<file path="src/rtl/alu_wb_tracker.sv">
// Writeback tracker for the 4-stage vector ALU: tag pipeline, result FIFO,
// and issue credit so no in-flight result is lost while the writer stalls.
module alu_wb_tracker #(
    parameter int LANE_WIDTH  = 32,
    parameter int NUM_LANES   = 4,
    parameter int TAG_WIDTH   = 6,
    parameter int ALU_LATENCY = 4,
    parameter int FIFO_DEPTH  = 8
) (
    input  logic                            clk,
    input  logic                            rst_n,
    input  logic                            issue_valid,
    output logic                            issue_ready,
    input  logic [TAG_WIDTH-1:0]            issue_tag,
    input  logic [4:0]                      issue_op,
    input  logic [NUM_LANES*LANE_WIDTH-1:0] alu_result_vec,
    input  logic [LANE_WIDTH-1:0]           alu_result_scalar,
    output logic                            wb_valid,
    input  logic                            wb_ready,
    output logic [TAG_WIDTH-1:0]            wb_tag,
    output logic [NUM_LANES*LANE_WIDTH-1:0] wb_data,
    output logic [NUM_LANES-1:0]            wb_mask,
    output logic [$clog2(FIFO_DEPTH):0]     fifo_count,
    output logic                            overflow
);

    localparam int DW  = NUM_LANES * LANE_WIDTH;
    localparam int AW  = $clog2(FIFO_DEPTH);
    localparam int CW  = AW + 1;
    localparam int IW  = $clog2(ALU_LATENCY + 1);
    localparam int SW  = CW + IW;
    localparam int LST = ALU_LATENCY - 1;

    logic                 w_fire;
    logic                 w_push_req;
    logic                 w_push;
    logic                 w_pop;
    logic                 w_full;
    logic [DW-1:0]        w_cap_data;
    logic [NUM_LANES-1:0] w_cap_mask;
    logic [IW-1:0]        w_inflight;
    logic [SW-1:0]        w_used;

    logic [ALU_LATENCY-1:0] r_vld;
    logic [TAG_WIDTH-1:0]   r_tag [ALU_LATENCY];
    logic [4:0]             r_op  [ALU_LATENCY];

    logic [TAG_WIDTH-1:0] r_mem_tag  [FIFO_DEPTH];
    logic [DW-1:0]        r_mem_data [FIFO_DEPTH];
    logic [NUM_LANES-1:0] r_mem_mask [FIFO_DEPTH];
    logic [AW-1:0]        r_wr;
    logic [AW-1:0]        r_rd;
    logic [CW-1:0]        r_count;
    logic                 r_overflow;

    always_comb begin
        w_inflight = '0;
        for (int i = 0; i < ALU_LATENCY; i++) begin
            w_inflight = w_inflight + IW'(r_vld[i]);
        end
    end

    // Credit counts both queued and in-flight results, so a push always has room.
    assign w_used      = SW'(r_count) + SW'(w_inflight);
    assign issue_ready = w_used < SW'(FIFO_DEPTH);
    assign w_fire      = issue_valid & issue_ready;

    always_ff @(posedge clk or negedge rst_n) begin
        if (!rst_n) begin
            r_vld <= '0;
            for (int i = 0; i < ALU_LATENCY; i++) begin
                r_tag[i] <= '0;
                r_op[i]  <= '0;
            end
        end else begin
            r_vld[0] <= w_fire;
            r_tag[0] <= issue_tag;
            r_op[0]  <= issue_op;
            for (int i = 1; i < ALU_LATENCY; i++) begin
                r_vld[i] <= r_vld[i-1];
                r_tag[i] <= r_tag[i-1];
                r_op[i]  <= r_op[i-1];
            end
        end
    end

    always_comb begin
        w_push_req = 1'b0;
        w_cap_data = '0;
        w_cap_mask = '0;
        if (r_vld[LST]) begin
            unique case (r_op[LST])
                5'b00001, 5'b00010, 5'b00011,
                5'b00100, 5'b00101: begin
                    w_push_req = 1'b1;
                    w_cap_data = alu_result_vec;
                    w_cap_mask = '1;
                end
                5'b10001: begin
                    w_push_req = 1'b1;
                    w_cap_data = DW'(alu_result_scalar);
                    w_cap_mask = NUM_LANES'(1);
                end
                5'b10010: begin
                    w_push_req = 1'b1;
                    w_cap_data = DW'(alu_result_vec[LANE_WIDTH-1:0]);
                    w_cap_mask = NUM_LANES'(1);
                end
                default: begin
                    w_push_req = 1'b0;
                end
            endcase
        end
    end

    assign w_full = r_count == CW'(FIFO_DEPTH);
    assign w_pop  = wb_valid & wb_ready;
    assign w_push = w_push_req & (~w_full | w_pop);

    always_ff @(posedge clk) begin
        if (w_push) begin
            r_mem_tag[r_wr]  <= r_tag[LST];
            r_mem_data[r_wr] <= w_cap_data;
            r_mem_mask[r_wr] <= w_cap_mask;
        end
    end

    always_ff @(posedge clk or negedge rst_n) begin
        if (!rst_n) begin
            r_wr       <= '0;
            r_rd       <= '0;
            r_count    <= '0;
            r_overflow <= 1'b0;
        end else begin
            if (w_push) r_wr <= r_wr + 1'b1;
            if (w_pop)  r_rd <= r_rd + 1'b1;
            unique case ({w_push, w_pop})
                2'b10:   r_count <= r_count + 1'b1;
                2'b01:   r_count <= r_count - 1'b1;
                default: r_count <= r_count;
            endcase
            if (w_push_req && w_full && !w_pop) r_overflow <= 1'b1;
        end
    end

    // Head fields are gated so stale or uninitialised entries never leak out.
    assign wb_valid   = r_count != '0;
    assign wb_tag     = wb_valid ? r_mem_tag[r_rd]  : '0;
    assign wb_data    = wb_valid ? r_mem_data[r_rd] : '0;
    assign wb_mask    = wb_valid ? r_mem_mask[r_rd] : '0;
    assign fifo_count = r_count;
    assign overflow   = r_overflow;

endmodule

</file>
<file path="config.mk">
export PLATFORM = ihp-sg13g2
export DESIGN_NAME = alu_wb_tracker
export DESIGN_NICKNAME = d
export VERILOG_FILES = /design/src/rtl/alu_wb_tracker.sv
export SDC_FILE = /design/constraint.sdc
export NUM_CORES = 1
export LEC_CHECK = 0
export BUFFER_PORTS_ARGS = -buffer_cell sg13g2_buf_2
export CORE_MARGIN = 20
export CORE_UTILIZATION = 54
export DETAILED_ROUTE_END_ITERATION = 12
export PLACE_DENSITY = 0.78
export SYNTH_ARGS = -nofsm -noshare
export SYNTH_HDL_FRONTEND = slang
export SYNTH_SLANG_ARGS = --single-unit
</file>
<file path="constraint.sdc">
create_clock -name clk -period 1.5 [get_ports clk]
set_input_delay 0.15 -clock clk [delete_from_list [all_inputs] [get_ports clk]]
set_output_delay 0.15 -clock clk [all_outputs]
set_load 0.1 [all_outputs]
</file>
==> flow_metrics.py, run 1 <==
metrics = {
    "logic_synthesis": {
        "synth_top_cells_by_area": "dfrbpq_1 (58%), mux4_1 (11%), o21ai_1 (10%)",
        "synth_area_mm2": 0.0964,
        "synthTopCellsByCount": "nand2_1 (1294), dfrbpq_1 (1147), o21ai_1 (1062)",
        "synth_flop_cell": "dfrbpq_1",
        "avgSynthCellArea_um2": 20.1,
        "synth_top_cell_area_share": 0.583,
        "synth_cells": 4798,
        "ys_warn_count": 1,
        "ys_types": 32,
        "yosysMostFrequentCell": "nand2_1",
        "ys_seq_area_frac": 0.583,
        "ys_ff_latch": 1147,
        "yosys.area.top_type": "dfrbpq_1",
    },
    "drt": {
        "wl_metal2_mm": 137,
        "drt_iter0_drc": 4333,
        "wl_metal3_mm": 95.2,
        "wl_per_cell_um": 37.1,
        "routed-wl-metal4_mm": 25.4,
        "dr.pass1.iters": 5,
        "via_count": 46700,
        "drcViolationCount": 0,
        "finalWirelength_mm": 258,
        "via_per_inst": 6.73,
        "postRouteAntennaNets": 0,
    },
    "setup_path": {
        "r2r_setup_slack_ns": -0.32,
        "worst_setup_path_start_kind": "register",
        "r2r-start": "r_op[1]",
        "critical_path_class": "register to register",
        "crit-reg2reg-capture": "r_mem_data[2][92]",
        "crit_fanout": 8,
        "rr_worst_depth": 9,
        "cp_data_required_time_ns": 1.74,
        "arrival_ns": 2.07,
        "cp-end-kind": "register",
    },
    "finish": {
        "seq_area_mm2": 0.0562,
        "finish.instance_area_mm2": 0.139,
        "fill_cells": 5372,
        "multi_input_area_mm2": 0.0356,
        "final_nets": 7100,
        "area_growth_syn_to_layout_pct": 44.2,
        "n_antenna_cell": 0,
        "drive_above_1_share": 0.222,
    },
    "floorplan": {
        "die_h_um": 462,
        "die_area_mm2": 0.214,
        "die_w_um": 462,
        "num_rows": 111,
        "tapCellCount": 0,
        "start_util": 0.544,
        "coreArea_mm2": 0.177,
        "pin_count": 320,
    },
    "global_routing": {
        "antenna_found_initial": 0,
        "first_global_vias": 42900,
        "grt_max_degree": 17,
        "grt_pass1_wl_mm": 330,
        "grt_use_total": 0.129,
        "gr-total-overflow": 0,
    },
    "clocking": {
        "cts_tree": "done",
        "htreeDepth": 5,
        "clk_path_buf_depth": 4,
        "clkLatencyLatePin_ns": 0.43,
        "clock-sinks": 1147,
        "clk_pin_slew_worst_paths_ns": 0.03,
        "ctsRootBufferMaster": "buf_16",
        "cts_buffers": 193,
    },
    "placement": {
        "place_congestion": 0.537,
        "dp_hpwl_mm": 142,
        "detailed_place.area_mm2": 0.116,
        "dp_slack_ns": -0.451,
        "port_buffers": 319,
    },
    "sta": {
        "timing.final.ws_setup_ns": -0.324,
        "fanout_violations": 1,
        "hold_viol_final": 0,
        "skew_ns": 0.0137,
        "grt_setup_unrepaired": "true",
        "finalSetupViolations": 1204,
        "slew_violations": 0,
        "tns_ns": -157.84,
        "max_freq_mhz": 548,
        "relSlewSlack": 0.861,
        "post-route-period-util": 1.22,
        "worst_pin_slew_ns": 0.348,
        "fin_crit_ns": 1.82,
        "fin_hold_ws_ns": 0.0819,
    },
    "pwr": {
        "peakVddDrop_mv": 31.0,
        "power_leakage_nw": 4030,
        "powerDensity_mw_per_mm2": 798,
    },
    "outcome": {
        "outcome": "finished, violations left",
        "violations": "max-fanout violations, negative setup slack",
    },
    "worst_hold_path": {
        "hold_end": "r_mem_data[0][39]",
        "whs_path_depth": 4,
        "hold_path_class": "primary input to register",
        "hp-start": "alu_result_vec[39]",
    },
    "flow_run": {
        "timing.max_cap.violations": 0,
    },
}
## worst max-delay path by stage
stage / from / endpoint / depth (start not counted)
floorplan: fifo_count[0] / wb_data[89] / 6
global placement: r_op[1] / r_mem_data[7][112] / 9
detailed placement: r_op[1] / r_mem_data[5][111] / 10
CTS: r_rd[0] / wb_data[66] / 10
global route: r_rd[0] / wb_data[66] / 10
finish: r_op[1] / r_mem_data[2][92] / 9
## metrics by stage
stage	util	std cells	total power, mW
global route	0.785	6940	113
global placement	0.657	6478	72.6
detailed placement	0.657	6480	73.1
CTS	0.755	6840	106
finish	0.785	6940	111
floorplan	-	5885	64.9
## logic make-up after synthesis
| kind of cell | count (synthesis) | synth area share |
|---|---|---|
| compound gates | 1209 | 0.114 |
| xor+xnor | 9 | 0.00136 |
| buf+inv | 559 | 0.0607 |
| flops | 1147 | 0.583 |
| mux | 329 | 0.118 |
| other cells | 1 | 0.0000753 |
| simple gates | 1544 | 0.122 |
## worst max-delay path: stages (launching register included)
cell and delay, ns:
dfrbpq_2 0.20, o21ai_1 0.17, and4_2 0.29, buf_8 0.11, nand4_1 0.16, buf_1 0.12, buf_2 0.11, buf_8 0.11
buf_1 0.15, o21ai_1 0.23
## repair_timing
| action | CTS | global route |
|---|---|---|
| setup buffers | 88 | 127 |
| pin swaps | 134 | 179 |
| hold buffers | 76 | 1 |
| endpoints found under the hold margin | 379 | 1 |
| endpoints found under the setup margin | 1129 | 1220 |
| gates resized for setup | 633 | 463 |
## registers in the layout, summed over array words and instances (netlist names)
signal / count
r_mem_data: 1024
r_mem_tag: 48
r_tag: 24
r_op: 20
r_mem_mask: 16
fifo_count: 4
r_vld: 4
r_rd: 3
r_wr: 3
overflow: 1
## layout by cell type (no fill, tap or decap), types with 3 or more instances in the layout
cell type / netlist / final
nand2b_1: 145 / 145
nand3b_1: 32 / 32
inv_1: 9 / 8
dfrbpq_2: 0 / 13
dfrbpq_1: 1147 / 1134
mux4_1: 272 / 272
buf_4: 109 / 115
buf_2: 218 / 360
buf_1: 186 / 291
o21ai_1: 1062 / 1062
mux2_1: 57 / 57
nand2_2: 0 / 147
nand3_1: 35 / 35
nand2_1: 1294 / 1147
nand4_1: 10 / 10
buf_16: 1 / 591
nor2_1: 13 / 11
a21oi_1: 143 / 6
tiehi: 1 / 1088
xnor2_1: 8 / 8
buf_8: 36 / 171
nor2b_1: 3 / 3
a21oi_2: 0 / 137
dlygate4sd3_1: 0 / 77
## where the power goes
group	total, mW	switching (mW)	internal (mW)
combinational	32.4	13.2	19.2
clock	30.6	10.2	20.4
sequential	47.9	1.60	46.3
## layer usage
metal   part of all wire  track usage  vias up
Metal1                 -            -    20900
Metal2              0.53        0.342    22800
Metal3              0.37        0.180     3035
Metal4             0.099      0.00932       42
Metal5            0.0011            0        -
## layout make-up
type,count,area share
tie,1088,0.0568
timing repair buffer,1395,0.213
multi-input combinational,3091,0.256
clock buffer,210,0.0686
sequential,1147,0.405
inverter,9,0.000392
No activity file was read; power rests on OpenSTA's default activity.
==> run 2: changes to the inputs <==
- CORE_UTILIZATION: 54 -> 49
- PLACE_DENSITY: 0.78 -> 0.72
==> flow_metrics.py, run 2 (synthesis gave the netlist of run 1 again) <==
metrics = {
    "outcome": {
        "outcome": "finished, violations left",
        "violations": "max-fanout violations, negative setup slack",
    },
    "finish": {
        "n_antenna_cell": 0,
        "largest_register": "r_mem_data",
        "final_nets": 7125,
        "finalNonFillerCells": 6965,
        "drive_above_1_share": 0.216,
        "top_regs": "r_mem_data x1024, r_mem_tag x48, r_tag x24",
        "final_cell_mix": "nand2_1 (1197), dfrbpq_1 (1134), tiehi (1088)",
        "final_common_cell": "nand2_1",
        "area_growth_syn_to_layout_pct": 41.9,
        "largest_reg_flops": 1024,
    },
    "floorplan": {
        "die_w_um": 483,
        "die_h_um": 483,
        "start_util": 0.496,
        "num_rows": 116,
        "pin_count": 320,
        "tapCellCount": 0,
        "die_area_mm2": 0.234,
        "coreArea_mm2": 0.194,
    },
    "global_routing": {
        "grt_use_total": 0.107,
        "grt_max_degree": 17,
        "first_global_vias": 41500,
        "gr-total-overflow": 0,
        "antenna_found_initial": 0,
        "grt_pass1_wl_mm": 302,
    },
    "drt": {
        "wl_per_cell_um": 30.1,
        "finalWirelength_mm": 210,
        "via_count": 41200,
        "dr.pass1.iters": 5,
        "via_per_inst": 5.91,
        "postRouteAntennaNets": 0,
        "drcViolationCount": 0,
        "drt_iter0_drc": 2216,
    },
    "clocking": {
        "clk_pin_slew_worst_paths_ns": 0.02,
        "htreeDepth": 5,
        "cts_buffers": 193,
        "clk_path_buf_depth": 4,
        "ctsRootBufferMaster": "buf_16",
        "cts_tree": "done",
        "clkLatencyLatePin_ns": 0.42,
        "clock-sinks": 1147,
    },
    "sta": {
        "hold_viol_final": 0,
        "post-route-period-util": 1.21,
        "skew_ns": 0.0110,
        "timing.final.ws_setup_ns": -0.319,
        "fin_crit_ns": 1.82,
        "max_freq_mhz": 550,
        "fanout_violations": 1,
        "fin_hold_ws_ns": 0.119,
        "grt_setup_unrepaired": "true",
        "finalSetupViolations": 223,
        "worst_pin_slew_ns": 0.235,
        "relSlewSlack": 0.906,
        "slew_violations": 0,
    },
    "setup_path": {
        "arrival_ns": 1.67,
        "cp_slowest_cell": "mux4_1",
        "cp_data_required_time_ns": 1.35,
        "worst_setup_path_start_kind": "register",
        "cp-startpoint": "r_rd[0]",
        "crit_chain": "buf_16, buf_16, buf_16, buf_16, buf_16, mux4_1, nand2_2, a21oi_2, buf_16",
        "crit_fanout": 8,
        "timing.critical_path.mode_cell": "buf_16",
        "critical_path_class": "register to output port",
        "max_stage_delay_ns": 0.24,
        "cp-end-kind": "output port",
        "r2r-start": "r_op[4]",
        "path_buf_inv": 6,
        "worst_path_dominant_cell_family": "buffers and inverters",
    },
    "pwr": {
        "p_total_mw": 107,
        "powerDensity_mw_per_mm2": 786,
        "power_leakage_nw": 5050,
        "peakVddDrop_mv": 17.7,
    },
    "placement": {
        "port_buffers": 319,
        "dp_slack_ns": -0.354,
        "dp_hpwl_mm": 145,
        "dp.cells": 6545,
        "place_congestion": 0.549,
    },
    "worst_hold_path": {
        "hp-start": "alu_result_vec[70]",
        "hold_path_class": "primary input to register",
    },
    "flow_run": {
        "timing.max_cap.violations": 0,
    },
}
## run 2: layout make-up
type / count / area (um^2)
clock buffers: 210 / 9530
fillers: 7556 / 57500
inverters: 9 / 50.8
multi-input cells: 3091 / 35400
flip-flops and latches: 1147 / 56200
tie cells: 1088 / 7900
repair buffers: 1420 / 27700
## run 2: worst register-to-register path, stage by stage, from the launching register on
cell	delay, ns
dfrbpq_2	0.18
o21ai_1	0.13
and4_1	0.23
buf_8	0.10
nand4_1	0.19
buf_2	0.15
buf_8	0.10
buf_8	0.11
buf_1	0.12
o21ai_1	0.11
## run 2: what timing repair did
item | CTS | global route
gates resized for setup | 279 | 551
pin swaps | 78 | 185
setup buffers | 34 | 85
endpoints found under the hold margin | 697 | 15
setup endpoints to repair | 919 | 1046
hold buffers | 105 | 2
## run 2: path summary, 6_finish.rpt
| check | endpoint | slack (ns) | cells past startpoint |
|---|---|---|---|
| worst max register to register | r_mem_data[4][105] | -0.05 | 9 |
| worst max-delay path | wb_data[29] | -0.32 | 9 |
| min in group asynchronous | r_tag[20] | 0.33 | 2 |
| worst min-delay path | r_mem_data[3][70] | 0.12 | 4 |
| max in group asynchronous | r_op[1] | 0.67 | 4 |
| worst min register to register | r_op[2] | 0.19 | 0 |
## run 2: through the flow
| step | cell area, um^2 | TNS, ns | util |
|---|---|---|---|
| after detailed placement | 117000 | -35.42 | 0.604 |
| after global routing | 137000 | -101.77 | 0.704 |
| final | 137000 | -29.12 | 0.704 |
| after CTS | 131000 | -45.20 | 0.673 |
| after floorplan | 105000 | -8.59 | - |
| after global placement | 117000 | -24.45 | 0.603 |
## run 2: where the power goes
part | internal (mW) | switching [mW]
clock network | 20.4 | 9.73
logic | 17.7 | 11.9
registers | 46.3 | 1.40
total | 84.4 | 23.1
## run 2: routing by layer
| layer | wire (um) | track usage | vias to the layer above |
|---|---|---|---|
| Metal3 | 87300 | 0.169 | 1015 |
| Metal1 | - | - | 20900 |
| Metal5 | 117 | 0 | - |
| Metal4 | 6780 | 0.00129 | 13 |
| Metal2 | 115000 | 0.265 | 19200 |
==> run 3: changes to the inputs <==
- clock period: 1.5 -> 1.6 ns (I/O delays scaled with it)
==> flow_metrics.py, run 3 (synthesis gave the netlist of run 1 again) <==
metrics = {
    "pwr": {
        "switching_power_mw": 21.6,
        "seq_power_share": 0.442,
        "p_int_mw": 79.4,
        "pwr-share-comb": 0.279,
        "power_leakage_nw": 5200,
        "powerDensity_mw_per_mm2": 767,
        "p_total_mw": 101,
        "p_clk_frac": 0.279,
        "peakVddDrop_mv": 35.0,
        "switching_share": 0.214,
    },
    "sta": {
        "timing.final.ws_setup_ns": -0.142,
        "max_freq_mhz": 574,
        "fanout_violations": 1,
        "hold_viol_final": 0,
        "fin_hold_ws_ns": 0.0920,
        "worst_pin_slew_ns": 0.396,
        "finalSetupViolations": 135,
        "fin_crit_ns": 1.74,
        "post-route-period-util": 1.09,
        "slew_violations": 0,
        "relSlewSlack": 0.842,
        "grt_setup_unrepaired": "true",
        "skew_ns": 0.0142,
    },
    "finish": {
        "final_nets": 7002,
        "n_antenna_cell": 0,
        "finish.instance_area_mm2": 0.132,
        "largest_register": "r_mem_data",
        "final_core_utilization": 0.678,
        "final_cell_mix": "nand2_1 (1193), dfrbpq_1 (1136), tiehi (1088)",
        "drive_above_1_share": 0.198,
        "largest_reg_flops": 1024,
        "area_growth_syn_to_layout_pct": 36.7,
        "final_common_cell": "nand2_1",
        "top_regs": "r_mem_data x1024, r_mem_tag x48, r_tag x24",
    },
    "floorplan": {
        "start_util": 0.496,
        "num_rows": 116,
        "die_area_mm2": 0.234,
        "tapCellCount": 0,
        "die_w_um": 483,
        "coreArea_mm2": 0.194,
        "die_h_um": 483,
        "pin_count": 320,
    },
    "placement": {
        "detailed_place.area_mm2": 0.116,
        "port_buffers": 319,
        "place_congestion": 0.547,
        "dp_hpwl_mm": 144,
    },
    "setup_path": {
        "crit_chain": "buf_16, buf_2, buf_16, buf_16, mux4_1, nand2b_1, a21oi_2, buf_16",
        "critical_path_class": "register to output port",
        "worst_setup_path_start_kind": "register",
        "max_stage_delay_ns": 0.22,
        "crit_fanout": 8,
        "cp-end-kind": "output port",
        "crit-reg2reg-capture": "r_mem_data[7][62]",
        "cp-startpoint": "r_rd[0]",
        "r2r_setup_slack_ns": 0.04,
        "timing.critical_path.mode_cell": "buf_16",
        "cp_data_required_time_ns": 1.44,
        "crit_end": "wb_data[118]",
        "cp_slowest_cell": "dfrbpq_2",
        "r2r-start": "r_op[2]",
        "rr_worst_depth": 9,
        "arrival_ns": 1.58,
    },
    "clocking": {
        "clkLatencyLatePin_ns": 0.42,
        "clock-sinks": 1147,
        "htreeDepth": 5,
        "cts_tree": "done",
        "clk_pin_slew_worst_paths_ns": 0.02,
        "clk_path_buf_depth": 4,
        "ctsRootBufferMaster": "buf_16",
        "cts_buffers": 193,
    },
    "outcome": {
        "outcome": "finished, violations left",
        "violations": "max-fanout violations, negative setup slack",
    },
    "drt": {
        "finalWirelength_mm": 200,
        "drt_iter0_drc": 1955,
        "dr.pass1.iters": 5,
        "via_per_inst": 5.88,
        "wl_metal3_mm": 85.0,
        "wl_metal2_mm": 109,
        "via_count": 40200,
        "drcViolationCount": 0,
        "wl_per_cell_um": 29.3,
        "postRouteAntennaNets": 0,
        "routed-wl-metal4_mm": 6.06,
    },
    "worst_hold_path": {
        "hold_path_class": "primary input to register",
    },
    "global_routing": {
        "antenna_found_initial": 0,
        "grt_max_degree": 17,
        "gr-total-overflow": 0,
        "grt_use_total": 0.107,
        "grt_pass1_wl_mm": 301,
        "first_global_vias": 41200,
    },
    "flow_run": {
        "timing.max_cap.violations": 0,
    },
}
-- run 3: cell type report --
cell class,instances,area (um^2)
clock buffers,210,9530
fillers,8135,62500
inverters,9,49.0
multi-input cells,3091,35400
flip-flops and latches,1147,56200
tie cells,1088,7900
repair buffers,1297,22600
-- run 3: what timing repair did --
item	4_1_cts	5_1_grt
pin swaps	97	93
hold buffers	82	1
setup buffers	51	54
setup endpoints to repair	301	784
endpoints found under the hold margin	402	8
resized for setup	329	338
-- run 3: worst min path at each step --
stage                     depth (start not counted)  slack [ns]                  to                 from
after CTS                                         3       0.003  r_mem_data[0][111]  alu_result_vec[111]
final                                             4        0.09   r_mem_data[0][64]   alu_result_vec[64]
after global placement                            0        0.18             r_op[5]             r_op[10]
after floorplan                                   0        0.18             r_op[0]              r_op[5]
after global routing                              4       0.004   r_mem_data[0][64]   alu_result_vec[64]
after detailed placement                          0        0.18             r_op[3]              r_op[8]
-- run 3: critical path, delay by kind of cell, from the launching register on --
| kind | cells | cell delay (ns) |
|---|---|---|
| AO/OA/AOI/OAI | 1 | 0.17 |
| buffers and inverters | 5 | 0.50 |
| flip-flops | 1 | 0.22 |
| multiplexers | 1 | 0.19 |
| AND/OR/NAND/NOR | 1 | 0.09 |
-- run 3: per-stage QoR --
stage / std cells / TNS (ns) / setup slack (ns)
CTS: 6805 / -28.99 / -0.289
detailed placement: 6474 / -1.97 / -0.130
global placement: 6472 / -0.237 / -0.0328
global route: 6842 / -36.47 / -0.309
finish: 6842 / -10.13 / -0.142
floorplan: 5885 / -4.91 / -0.0856
-- run 3: power by group through the flow --
stage	sequential, mW	clock (mW)	combinational, mW
after global routing	44.9	29.3	29.5
after detailed placement	44.9	0	23.7
after floorplan	44.5	0	16.2
after global placement	44.8	0	23.5
after CTS	44.6	28.2	27.0
final	44.6	28.1	28.2
-- run 3: layer usage --
metal   global-route usage  vias to the layer above  share of wire
Metal5                   0                        -              0
Metal4             0.00171                        0          0.030
Metal3               0.168                      848           0.42
Metal2               0.266                    18800           0.55
Metal1                   -                    20600              -
